[config.mk]
export PLATFORM = asap7
export DESIGN_NAME = keccak_byte_feeder_flat
export DESIGN_NICKNAME = d
export VERILOG_FILES = /design/src/rtl/keccak_byte_feeder_if.sv /design/src/rtl/keccak_byte_feeder.sv /design/src/flat_wrapper.sv
export SDC_FILE = /design/constraint.sdc
export NUM_CORES = 1
export LEC_CHECK = 0
export BUFFER_PORTS_ARGS = -buffer_cell BUFx2_ASAP7_75t_R
export CAP_MARGIN = 5
export CELL_PAD_IN_SITES_DETAIL_PLACEMENT = 2
export CELL_PAD_IN_SITES_GLOBAL_PLACEMENT = 2
export CORE_MARGIN = 1
export CORE_UTILIZATION = 34
export CORNER = WC
export DETAILED_ROUTE_END_ITERATION = 8
export PLACE_DENSITY_LB_ADDON = 0.1
export SLEW_MARGIN = 20
export SYNTH_ARGS = -nofsm -noshare
export SYNTH_HDL_FRONTEND = slang
export SYNTH_SLANG_ARGS = --single-unit
[constraint.sdc]
# times in ps, capacitances in fF
create_clock -name clk -period 440 [get_ports clk]
set_clock_uncertainty 5 [all_clocks]
set_input_delay 66 -clock clk [delete_from_list [all_inputs] [get_ports clk]]
set_output_delay 66 -clock clk [all_outputs]
set_load 2 [all_outputs]
[src/rtl/keccak_byte_feeder_if.sv]
// Byte-stream to keccak word-input bundle.
// Signals:
//   byte_in[7:0], byte_valid, byte_last, byte_ready  - byte stream (source -> feeder)
//   empty_msg                                        - zero-length message request
//   word[63:0], word_valid, word_last,
//   word_byte_num[2:0], word_ack                     - keccak input port (feeder -> core)
//   done                                             - final word consumed
// Modports:
//   master - the feeder side (drives byte_ready, the word bus and done)
//   slave  - the environment side (byte source plus keccak core)
interface keccak_byte_feeder_if;
  logic [7:0]  byte_in;
  logic        byte_valid;
  logic        byte_last;
  logic        byte_ready;
  logic        empty_msg;
  logic [63:0] word;
  logic        word_valid;
  logic        word_last;
  logic [2:0]  word_byte_num;
  logic        word_ack;
  logic        done;

  modport master (
    input  byte_in, byte_valid, byte_last, empty_msg, word_ack,
    output byte_ready, word, word_valid, word_last, word_byte_num, done
  );

  modport slave (
    output byte_in, byte_valid, byte_last, empty_msg, word_ack,
    input  byte_ready, word, word_valid, word_last, word_byte_num, done
  );
endinterface

[src/rtl/keccak_byte_feeder.sv]
// keccak_byte_feeder
// Packs a byte stream little-endian into 64-bit words and drives the keccak
// core's word-input handshake, terminating the message with a correctly
// marked final word (partial word with byte count, or an all-zero word with
// byte_num=0 when the message length is a multiple of 8). One message per
// reset; after the final word is consumed, done stays high until reset.
// Ports:
//   clk    - clock, all logic on posedge
//   reset  - synchronous active-high reset, clears all state
//   bus    - keccak_byte_feeder_if.master (byte stream in, keccak word bus out)
module keccak_byte_feeder (
  input  logic                 clk,
  input  logic                 reset,
  keccak_byte_feeder_if.master bus
);

  typedef enum logic [1:0] {
    FILL  = 2'd0,
    TAIL  = 2'd1,
    LASTW = 2'd2,
    DONE  = 2'd3
  } state_t;

  state_t      state_reg, state_next;
  logic [63:0] acc_reg, acc_next;
  logic [2:0]  cnt_reg, cnt_next;
  logic        ov_reg, ov_next;
  logic [63:0] word_reg, word_next;
  logic        last_reg, last_next;
  logic [2:0]  bnum_reg, bnum_next;
  logic        taken_reg, taken_next;   // at least one byte taken since reset

  logic [63:0] merged;                  // accumulator with the incoming byte in lane cnt
  logic        acked;
  logic        empty_take;
  logic        byte_ready_int;
  logic        take;

  // Lanes above cnt are always zero in the accumulator (it is cleared on
  // every word load), so a final partial word needs no extra masking.
  for (genvar gi = 0; gi < 8; gi++) begin : g_lane
    assign merged[gi*8 +: 8] = (cnt_reg == 3'(gi)) ? bus.byte_in : acc_reg[gi*8 +: 8];
  end

  assign acked      = ov_reg && bus.word_ack;
  assign empty_take = (state_reg == FILL) && (cnt_reg == 3'd0) && !ov_reg &&
                      !taken_reg && bus.empty_msg;
  // Combinational from word_ack: a byte completing a word may be taken in
  // the same cycle the previous word leaves the output register.
  assign byte_ready_int = (state_reg == FILL) && (!ov_reg || bus.word_ack) && !empty_take;
  assign take           = bus.byte_valid && byte_ready_int;

  always_comb begin
    state_next = state_reg;
    acc_next   = acc_reg;
    cnt_next   = cnt_reg;
    ov_next    = ov_reg;
    word_next  = word_reg;
    last_next  = last_reg;
    bnum_next  = bnum_reg;
    taken_next = taken_reg;

    // Output word leaves at the acked edge; any load below overrides this.
    if (acked) begin
      ov_next = 1'b0;
    end

    case (state_reg)
      FILL: begin
        if (empty_take) begin
          ov_next    = 1'b1;
          word_next  = 64'd0;
          last_next  = 1'b1;
          bnum_next  = 3'd0;
          state_next = LASTW;
        end else if (take) begin
          taken_next = 1'b1;
          if (!bus.byte_last && cnt_reg != 3'd7) begin
            acc_next = merged;
            cnt_next = cnt_reg + 3'd1;
          end else begin
            ov_next   = 1'b1;
            word_next = merged;
            acc_next  = 64'd0;
            cnt_next  = 3'd0;
            if (!bus.byte_last) begin
              last_next = 1'b0;
              bnum_next = 3'd0;
            end else if (cnt_reg != 3'd7) begin
              last_next  = 1'b1;
              bnum_next  = cnt_reg + 3'd1;
              state_next = LASTW;
            end else begin
              // Full final word: keccak still needs an empty terminator.
              last_next  = 1'b0;
              bnum_next  = 3'd0;
              state_next = TAIL;
            end
          end
        end
      end
      TAIL: begin
        if (acked) begin
          ov_next    = 1'b1;
          word_next  = 64'd0;
          last_next  = 1'b1;
          bnum_next  = 3'd0;
          state_next = LASTW;
        end
      end
      LASTW: begin
        if (acked) begin
          state_next = DONE;
        end
      end
      DONE: begin
        state_next = DONE;
      end
      default: begin
        state_next = FILL;
      end
    endcase
  end

  always_ff @(posedge clk) begin
    if (reset) begin
      state_reg <= FILL;
      acc_reg   <= 64'd0;
      cnt_reg   <= 3'd0;
      ov_reg    <= 1'b0;
      word_reg  <= 64'd0;
      last_reg  <= 1'b0;
      bnum_reg  <= 3'd0;
      taken_reg <= 1'b0;
    end else begin
      state_reg <= state_next;
      acc_reg   <= acc_next;
      cnt_reg   <= cnt_next;
      ov_reg    <= ov_next;
      word_reg  <= word_next;
      last_reg  <= last_next;
      bnum_reg  <= bnum_next;
      taken_reg <= taken_next;
    end
  end

  assign bus.byte_ready    = byte_ready_int;
  assign bus.word          = word_reg;
  assign bus.word_valid    = ov_reg;
  assign bus.word_last     = last_reg;
  assign bus.word_byte_num = bnum_reg;
  assign bus.done          = (state_reg == DONE);

endmodule

[src/flat_wrapper.sv]
// flat-port wrapper written by rule: the top's interface ports become plain ports
module keccak_byte_feeder_flat 
  (clk, reset, bus_byte_in, bus_byte_valid, bus_byte_last, bus_empty_msg, bus_word_ack, bus_byte_ready, bus_word, bus_word_valid, bus_word_last, bus_word_byte_num, bus_done);
  keccak_byte_feeder_if bus_i ();
  input  logic clk;
  input  logic reset;
  input wire logic [$bits(bus_i.byte_in)-1:0] bus_byte_in;
  input wire logic [$bits(bus_i.byte_valid)-1:0] bus_byte_valid;
  input wire logic [$bits(bus_i.byte_last)-1:0] bus_byte_last;
  input wire logic [$bits(bus_i.empty_msg)-1:0] bus_empty_msg;
  input wire logic [$bits(bus_i.word_ack)-1:0] bus_word_ack;
  output wire logic [$bits(bus_i.byte_ready)-1:0] bus_byte_ready;
  output wire logic [$bits(bus_i.word)-1:0] bus_word;
  output wire logic [$bits(bus_i.word_valid)-1:0] bus_word_valid;
  output wire logic [$bits(bus_i.word_last)-1:0] bus_word_last;
  output wire logic [$bits(bus_i.word_byte_num)-1:0] bus_word_byte_num;
  output wire logic [$bits(bus_i.done)-1:0] bus_done;
  assign bus_i.byte_in = bus_byte_in;
  assign bus_i.byte_valid = bus_byte_valid;
  assign bus_i.byte_last = bus_byte_last;
  assign bus_i.empty_msg = bus_empty_msg;
  assign bus_i.word_ack = bus_word_ack;
  assign bus_byte_ready = bus_i.byte_ready;
  assign bus_word = bus_i.word;
  assign bus_word_valid = bus_i.word_valid;
  assign bus_word_last = bus_i.word_last;
  assign bus_word_byte_num = bus_i.word_byte_num;
  assign bus_done = bus_i.done;
  keccak_byte_feeder u_core (.clk(clk), .reset(reset), .bus(bus_i));
endmodule
==> impl_metrics.env, run 1 <==
export IMPL_cts_max_level=4
export IMPL_post_drt_wl_per_cell_microns=2.63
export IMPL_syn_inst=824
export IMPL_min_path_type="input port to register"
export IMPL_min_delay_path_depth=3
export IMPL_synth_yosys_seq_area_share_pct=41.0
export IMPL_ir_drop_v=0.00314
export IMPL_vias=7429
export IMPL_start_util_pct=34.7
export IMPL_p_leak_nw=1540
export IMPL_hold_slack_ps=10.7
export IMPL_tightest_slew_ps=225
export IMPL_vias_per_cell=7.33
export IMPL_drive_gt1_share_pct=37.8
export IMPL_post_route_util_pct=40.1
export IMPL_post_route_period_util_pct=110
export IMPL_die_x_microns=19.1
export IMPL_grt_util_all_layers_pct=8.79
export IMPL_grt_pass1_wl_microns=3920
export IMPL_crit_required_ps=369
export IMPL_setup_ws_ps=-41.8
export IMPL_clk_pin_slew_ps=24
export IMPL_synthArstFlopShare_pct=0
export IMPL_syn2layout_area_growth_pct=15.4
export IMPL_cts_made_buffers=17
export IMPL_rsz0062_at_grt="true"
export IMPL_core_area_sq_um=285
export IMPL_hp_start="bus_word_ack"
export IMPL_synth_area_leaders="DFFHQNx1, BUFx2, AO21x1, OA211x2, AO32x1"
export IMPL_regToRegSetupSlack_ps=-31
export IMPL_antenna_left=0
export IMPL_synth_ff_type="DFFHQNx1"
export IMPL_row_count=62
export IMPL_synth_area_per_cell_sq_um=0.120
export IMPL_crit_type="register to primary output"
export IMPL_place_ws_ps=-9.70
export IMPL_r2r_cells=8
export IMPL_die_h_microns=19.1
export IMPL_diodes=0
export IMPL_hold_viol=0
export IMPL_drt_initial_drc_count=227
export IMPL_crit_fanout=2
export IMPL_wl_microns=2660
export IMPL_cts_tree="built"
export IMPL_drc=0
export IMPL_crit_path_end_kind="primary output"
export IMPL_synth_common_cells="DFFHQNx1, INVx1, BUFx2"
export IMPL_syn_area_sq_um=98.9
export IMPL_syn_nets=838
export IMPL_status="complete, but fails checks"
export IMPL_grt_pass1_vias=7207
export IMPL_cellPowerDensity_nw_per_um2=11900
export IMPL_slew_headroom_pct=29.8
export IMPL_hold_path_end="u_core.bus.word_valid"
export IMPL_r2r_start="u_core.state_reg[0]"
export IMPL_nFillCells=1748
export IMPL_yosysMostFrequentCell="DFFHQNx1"
export IMPL_dr_pass1_iters=4
export IMPL_clk_latency_ps=130
export IMPL_fmax_ghz=2.08
export IMPL_synth_largest_area_cell="DFFHQNx1"
export IMPL_period_needed_ps=482
export IMPL_start_kind="register"
export IMPL_die_area_sq_um=363
export IMPL_grt_max_degree=39
export IMPL_drv_cap=0
export IMPL_setup_viol=68
export IMPL_violations="setup timing"
export IMPL_drv_slew=0
export IMPL_cp_arrival_ps=411
export IMPL_fin_nets=892
export IMPL_ys_ff_latch=139
export IMPL_io_buffers=84
export IMPL_dp_final_hpwl_microns=1800
export IMPL_io_pins=85
export IMPL_yosysWarnings=1
export IMPL_cts_root_buffer="BUFx4"
export IMPL_cts_max_path_buffers=2
export IMPL_synth_top_area_share_pct=41.0
export IMPL_yosysUniqueCellTypes=26
export IMPL_grt_ovfl_total=0
export IMPL_r2r_end="u_core.bus.word[14]"
export IMPL_cts_num_sinks=139
export IMPL_gp_congestion=0.559
## per-layer routing
metal | global-route usage, % | vias up | wire length (microns)
M5 | 2.09 | 0 | 60
M2 | 19.2 | 4185 | 1100
M7 | 0 | - | 0
M3 | 19.1 | 324 | 1370
M4 | 2.05 | 73 | 136
M6 | 0 | 0 | 0
M1 | - | 2847 | -
## power breakdown
part	switching, mW	leakage (nW)	total (mW)	internal, mW
Combinational	0.300	1050	0.598	0.297
Sequential	0.0199	369	0.426	0.406
Clock	0.128	125	0.337	0.209
## what timing repair did
action	in CTS	in global routing
setup buffers	10	5
resized for setup	14	39
endpoints found under the hold margin	3	0
gates cloned	0	3
hold buffers	3	0
pin swaps	0	7
endpoints found under the setup margin	76	110
## per-stage QoR
step | setup TNS [ps] | instance area [sq um] | power, mW | cells
finish | -1558 | 114 | 1.36 | 1014
global route | -2243 | 114 | 1.41 | 1014
CTS | -1396 | 112 | 1.33 | 1006
detailed placement | -202 | 104 | 0.979 | 962
global placement | -13.2 | 104 | 0.968 | 962
floorplan | -159 | 99.1 | 0.854 | 824
## cell usage in the layout, fill, tap and decap left out, types with 4 or more instances in the layout
cell type / synthesis / layout
OA211x2: 59 / 59
AO32x1: 56 / 56
BUFx24: 0 / 4
INVx1: 134 / 132
DFFHQNx1: 139 / 139
AND2x2: 28 / 26
NAND2x1: 40 / 38
AO21x1: 85 / 81
AND3x1: 17 / 11
BUFx3: 7 / 16
OAI22x1: 8 / 8
BUFx2: 108 / 115
BUFx10: 0 / 16
BUFx6f: 0 / 13
AND5x2: 2 / 4
OA21x2: 44 / 44
AOI21x1: 5 / 5
BUFx4f: 1 / 5
NOR2x1: 57 / 57
OR3x1: 14 / 14
OAI21x1: 5 / 5
AO21x2: 0 / 4
## critical path, stage by stage, from the launching register on
cell and delay, ps:
DFFHQNx1 83, BUFx3 33, AND5x2 49, BUFx6f 27, AO21x1 36, NOR2x1 24, BUFx3 34
## area by class of cell
type	count	area (sq um)	area share, %
multi-input combinational	435	45.0	39.4
tap	124	3.62	3.17
timing repair buffer	151	13.0	11.4
inverter	134	5.90	5.17
sequential	139	40.5	35.5
clock buffer	23	5.26	4.61
clock inverter	8	0.802	0.703
## cells by family after synthesis
kind of cell,synth area share [%]
buffers and inverters,14.6
AND/OR/NAND/NOR,15.2
XOR/XNOR,0.162
AO/OA/AOI/OAI,29.1
flip-flops,41.0
## worst max path at each step
| stage | startpoint | endpoint | slack (ps) | cells past startpoint |
|---|---|---|---|---|
| after floorplan | u_core.bus.word_valid | u_core.acc_reg[0] | -7 | 8 |
| after global placement | u_core.cnt_reg[1] | u_core.acc_reg[42] | -2 | 5 |
| after CTS | u_core.state_reg[1] | bus_byte_ready | -44 | 5 |
| after global routing | u_core.state_reg[0] | bus_byte_ready | -58 | 6 |
| final | u_core.state_reg[0] | bus_byte_ready | -42 | 6 |
| after detailed placement | u_core.cnt_reg[1] | u_core.acc_reg[47] | -10 | 5 |
(Power assumes the default switching activity.)
==> inputs of run 2 (changes only) <==
--- a/config.mk
+++ b/config.mk
@@ -12,9 +12,11 @@
 export CORE_MARGIN = 1
 export CORE_UTILIZATION = 34
 export CORNER = WC
+export CTS_CLUSTER_SIZE = 30
 export DETAILED_ROUTE_END_ITERATION = 8
 export PLACE_DENSITY_LB_ADDON = 0.1
 export SLEW_MARGIN = 20
 export SYNTH_ARGS = -nofsm -noshare
 export SYNTH_HDL_FRONTEND = slang
 export SYNTH_SLANG_ARGS = --single-unit
+export TNS_END_PERCENT = 20
==> run 2 against run 1 <==
The run still ends with setup timing unresolved. Sequential power barely moved. Combinational power fell by 3%. Critical path depth did not move. Design area rose by 0.13%. Global-route usage rose by 0.28 points. Setup slack got worse by 2.6 ps. Sequential share of layout area barely moved. Critical endpoint unchanged. Highest routed layer unchanged.
==> impl_metrics.env, run 2 (synthesis gave the netlist of run 1 again) <==
export IMPL_post_route_period_util_pct=110
export IMPL_crit_required_ps=369
export IMPL_dr_pass1_iters=3
export IMPL_grt_util_all_layers_pct=9.07
export IMPL_cellPowerDensity_nw_per_um2=12100
export IMPL_post_drt_wl_per_cell_microns=2.62
export IMPL_wl_microns=2660
export IMPL_vias=7410
export IMPL_crit_path_end_kind="primary output"
export IMPL_antenna_left=0
export IMPL_drc=0
export IMPL_core_area_sq_um=285
export IMPL_placed_cells=968
export IMPL_die_x_microns=19.1
export IMPL_drv_slew=0
export IMPL_vias_per_cell=7.31
export IMPL_slew_headroom_pct=28.6
export IMPL_layout_common_cells="DFFHQNx1, INVx1, BUFx2"
export IMPL_diodes=0
export IMPL_dp_final_hpwl_microns=1820
export IMPL_start_util_pct=34.7
export IMPL_syn2layout_area_growth_pct=15.5
export IMPL_post_route_util_pct=40.1
export IMPL_grt_ovfl_total=0
export IMPL_crit_fanout=2
export IMPL_violations="setup timing"
export IMPL_rsz0062_at_grt="true"
export IMPL_finalNonFillerCells=1013
export IMPL_final_common_cell="DFFHQNx1"
export IMPL_cts_tree="built"
export IMPL_gp_congestion=0.546
export IMPL_drt_initial_drc_count=206
export IMPL_setup_ws_ps=-44.4
export IMPL_drive_gt1_share_pct=37.5
export IMPL_drv_cap=0
export IMPL_status="complete, but fails checks"
export IMPL_row_count=62
export IMPL_cts_num_sinks=139
export IMPL_die_h_microns=19.1
export IMPL_ir_drop_v=0.00305
export IMPL_crit_type="register to primary output"
export IMPL_wl_m3_microns=1350
export IMPL_cts_made_buffers=17
export IMPL_grt_pass1_vias=7343
export IMPL_io_buffers=84
export IMPL_wl_m2_microns=1090
export IMPL_fmax_ghz=2.06
export IMPL_grt_pass1_wl_microns=4050
export IMPL_min_path_type="input port to register"
export IMPL_io_pins=85
export IMPL_p_leak_nw=1540
export IMPL_cp_arrival_ps=413
export IMPL_fin_nets=891
export IMPL_die_area_sq_um=363
export IMPL_cts_max_path_buffers=2
export IMPL_cts_max_level=4
export IMPL_wl_m4_microns=161
export IMPL_start_kind="register"
export IMPL_clk_latency_ps=128
export IMPL_setup_viol=110
export IMPL_tightest_slew_ps=229
export IMPL_hold_viol=0
export IMPL_grt_max_degree=42
export IMPL_period_needed_ps=484
export IMPL_nFillCells=1711
export IMPL_cts_root_buffer="BUFx4"
export IMPL_clk_pin_slew_ps=25
[run 2: metal layers]
layer  GRT usage [%]  share of wire (%)
M7                 0                  0
M6                 0                  0
M5              2.07                2.1
M4              2.49                6.1
M3              19.4                 51
M2              20.0                 41
[run 2: stage by stage]
stage          hold slack (ps)  area, sq um  total power [mW]  setup slack (ps)  setup TNS [ps]
2_1_floorplan             74.1         99.0             0.851             -7.18            -388
3_3_place_gp              77.9          105             0.976             -7.04           -87.2
3_5_place_dp              77.9          105             0.987             -10.7            -239
4_1_cts                   16.8          114              1.39             -47.1           -1778
5_1_grt                   17.3          114              1.44             -62.0           -3598
6_report                  23.0          114              1.39             -44.4           -2399
[run 2: area by class of cell]
type	count	area (sq um)	area share [%]
sequential	139	40.5	35.5
inverter	134	5.89	5.15
clock buffer	26	6.39	5.59
clock inverter	5	0.554	0.485
timing repair buffer	150	12.6	11.0
multi-input combinational	435	44.7	39.1
tap	124	3.62	3.16
[run 2: power by group]
part	internal, mW	switching [mW]
combinational	0.287	0.294
clock	0.251	0.128
sequential	0.405	0.0196
[run 2: final timing paths]
check / from / end / slack (ps) / cells past startpoint
worst min-delay path: reset / u_core.state_reg[0] / 23 / 4
worst max register to register: u_core.state_reg[0] / u_core.bus.word[10] / -36 / 8
worst max-delay path: u_core.state_reg[0] / bus_byte_ready / -44 / 6
worst min register to register: u_core.taken_reg / u_core.taken_reg / 76 / 1
[run 2: worst max-delay path, stage by stage, from the launching register on]
cell      delay, ps
DFFHQNx1         83
BUFx3            34
AND5x2           52
BUFx6f           28
AO21x1           34
NOR2x1           22
BUFx3            33
[run 2: repair_timing]
item,4_1_cts,5_1_grt
setup buffers,10,2
gates cloned,0,0
endpoints found under the hold margin,3,0
endpoints found under the setup margin,43,134
gates resized for setup,21,13
pin swaps,1,21
hold buffers,3,0
==> inputs of run 3 (changes only) <==
--- a/config.mk
+++ b/config.mk
@@ -5,12 +5,13 @@
 export SDC_FILE = /design/constraint.sdc
 export NUM_CORES = 1
 export LEC_CHECK = 0
+export ABC_AREA = 1
 export BUFFER_PORTS_ARGS = -buffer_cell BUFx2_ASAP7_75t_R
 export CAP_MARGIN = 5
 export CELL_PAD_IN_SITES_DETAIL_PLACEMENT = 2
 export CELL_PAD_IN_SITES_GLOBAL_PLACEMENT = 2
 export CORE_MARGIN = 1
-export CORE_UTILIZATION = 34
+export CORE_UTILIZATION = 35
 export CORNER = WC
 export CTS_CLUSTER_SIZE = 30
 export DETAILED_ROUTE_END_ITERATION = 8
==> run 3 against run 2 <==
The run still ends with setup timing unresolved. Worst hold slack lost 15 ps. Combinational power rose by 64%. Design area increased by 14%. Setup slack gained 13 ps. Clock power down 11%. Critical endpoint is now u_core.bus.word[40].
==> impl_metrics.env, run 3 <==
export IMPL_crit_path_end_kind="register"
export IMPL_grt_util_all_layers_pct=8.19
export IMPL_cts_max_path_buffers=2
export IMPL_yosysUniqueCellTypes=19
export IMPL_grt_pass1_wl_microns=4100
export IMPL_place_ws_ps=-17.2
export IMPL_wl_m3_microns=1330
export IMPL_cellPowerDensity_nw_per_um2=13600
export IMPL_fin_nets=986
export IMPL_setup_ws_ps=-31.2
export IMPL_post_route_period_util_pct=107
export IMPL_setup_tns_ps=-1236
export IMPL_wl_microns=2650
export IMPL_core_area_sq_um=319
export IMPL_finalNonFillerCells=1117
export IMPL_switching_share_pct=40.6
export IMPL_synth_largest_area_cell="DFFHQNx1"
export IMPL_slew_headroom_pct=39.1
export IMPL_fin_total_pwr_mw=1.78
export IMPL_vias_per_cell=6.94
export IMPL_p_leak_nw=1650
export IMPL_gp_congestion=0.528
export IMPL_tightest_slew_ps=195
export IMPL_final_common_cell="DFFHQNx1"
export IMPL_diodes=0
export IMPL_vias=7753
export IMPL_cp_arrival_ps=562
export IMPL_violations="setup timing"
export IMPL_syn2layout_area_growth_pct=16.1
export IMPL_io_pins=85
export IMPL_placed_cells=1069
export IMPL_grt_max_degree=57
export IMPL_wl_m4_microns=119
export IMPL_crit_fanout=7
export IMPL_io_buffers=84
export IMPL_seq_power_share_pct=27.7
export IMPL_ir_drop_v=0.00453
export IMPL_crit_required_ps=531
export IMPL_syn_inst=893
export IMPL_dp_final_hpwl_microns=1780
export IMPL_fmax_ghz=2.12
export IMPL_wl_m2_microns=1140
export IMPL_yosysMostFrequentCell="DFFHQNx1"
export IMPL_die_h_microns=19.9
export IMPL_layout_common_cells="DFFHQNx1, NAND2x1, BUFx2"
export IMPL_rsz0062_at_grt="true"
export IMPL_synth_yosys_seq_area_share_pct=36.0
export IMPL_cts_num_sinks=139
export IMPL_combPwrFrac_pct=53.5
export IMPL_die_x_microns=19.9
export IMPL_synth_area_leaders="DFFHQNx1, NAND2x1, OA21x2, AOI211x1, AOI21x1"
export IMPL_drv_cap=0
export IMPL_status="complete, but fails checks"
export IMPL_p_switching_mw=0.725
export IMPL_routed_top_layer="M5"
export IMPL_die_area_sq_um=398
export IMPL_min_path_type="input port to register"
export IMPL_synth_top_area_share_pct=36.0
export IMPL_synth_common_cells="DFFHQNx1, NAND2x1, OA21x2"
export IMPL_dr_pass1_iters=3
export IMPL_syn_nets=907
export IMPL_start_util_pct=35.4
export IMPL_drv_slew=0
export IMPL_cts_made_buffers=17
export IMPL_drc=0
export IMPL_yosysWarnings=1
export IMPL_grt_pass1_vias=7900
export IMPL_cts_max_level=4
export IMPL_drive_gt1_share_pct=32.3
export IMPL_internal_power_mw=1.06
export IMPL_period_needed_ps=471
export IMPL_cts_root_buffer="BUFx4"
export IMPL_drt_initial_drc_count=111
export IMPL_synth_ff_type="DFFHQNx1"
export IMPL_syn_area_sq_um=113
export IMPL_clkPwrFrac_pct=18.8
export IMPL_synthArstFlopShare_pct=0
export IMPL_antenna_left=0
export IMPL_row_count=66
export IMPL_hold_viol=0
export IMPL_grt_ovfl_total=0
export IMPL_start_kind="register"
export IMPL_ys_ff_latch=139
export IMPL_post_drt_wl_per_cell_microns=2.37
export IMPL_synth_area_per_cell_sq_um=0.126
export IMPL_setup_viol=79
export IMPL_clk_pin_slew_ps=26
export IMPL_clk_latency_ps=125
export IMPL_cts_tree="built"
export IMPL_crit_type="register to register"
-- run 3: changes by cell type in the layout (fill, tap and decap cells not counted), sizes merged, moves of 57 or more --
cell   before  now
AO21       85   23
OA211      59    2
OA21       44  108
NAND2      40  126
OAI21       5   72
AOI21       5   75
-- run 3: cell type report --
cell class	count	area [sq um]
Sequential cell	139	40.5
Fill cell	1894	188
Multi-Input combinational cell	573	61.8
Timing Repair Buffer	148	14.4
Clock inverter	5	0.423
Tap cell	132	3.85
Clock buffer	27	5.63
Inverter	93	4.16
-- run 3: power by group through the flow --
stage / registers (mW) / clock network (mW) / logic, mW
2_1_floorplan: 0.500 / 0 / 0.736
3_3_place_gp: 0.503 / 0 / 0.865
3_5_place_dp: 0.505 / 0 / 0.877
4_1_cts: 0.494 / 0.341 / 0.902
5_1_grt: 0.499 / 0.351 / 1.01
6_report: 0.494 / 0.336 / 0.955
-- run 3: per-layer routing --
| layer | global-route usage [%] | vias to the layer above |
|---|---|---|
| M7 | 0 | - |
| M6 | 0 | 0 |
| M5 | 1.78 | 0 |
| M4 | 2.01 | 59 |
| M3 | 17.2 | 221 |
| M2 | 18.6 | 4383 |
| M1 | - | 3090 |
-- run 3: timing repair --
action,4_1_cts,5_1_grt
pin swaps,4,4
setup endpoints to repair,108,129
resized for setup,16,37
setup buffers,5,5
gates cloned,0,3
hold buffers,3,0
endpoints found under the hold margin,29,0
-- run 3: per-stage QoR --
step | util (%) | cell area [sq um] | hold WS (ps)
floorplan | - | 113 | 74.8
global placement | 38.1 | 121 | 79.3
detailed placement | 38.1 | 121 | 78.1
CTS | 40.3 | 128 | 2.67
global route | 41.1 | 131 | 2.73
finish | 41.1 | 131 | 8.06
-- run 3: worst max-delay path: stages (launching register included) --
cell and delay (ps):
DFFHQNx1 105, NAND3x1 52, NOR2x2 28, BUFx2 35, INVx2 14, OAI21x1 49, BUFx3 50, BUFx10 39
NOR2x1 24, NAND2x1 17, AOI21x1 17
-- run 3: final timing paths --
path | start | to | slack (ps) | cells after the start
setup / recovery | u_core.bus.word_valid | u_core.bus.word[40] | -31 | 10
hold / removal | reset | u_core.bus.word[0] | 8 | 3
setup reg to reg | u_core.bus.word_valid | u_core.bus.word[40] | -31 | 10
hold reg to reg | u_core.taken_reg | u_core.taken_reg | 79 | 1
-- run 3: logic make-up (layout without fill, tap and decap cells) --
logic type             Yosys count  after routing  share of synthesized area [%]
flip-flops                     139            139                           36.0
buffers and inverters          181            273                           9.65
AO/OA/AOI/OAI                  337            337                           35.8
AND/OR/NAND/NOR                235            235                           18.4
XOR/XNOR                         1              1                          0.142
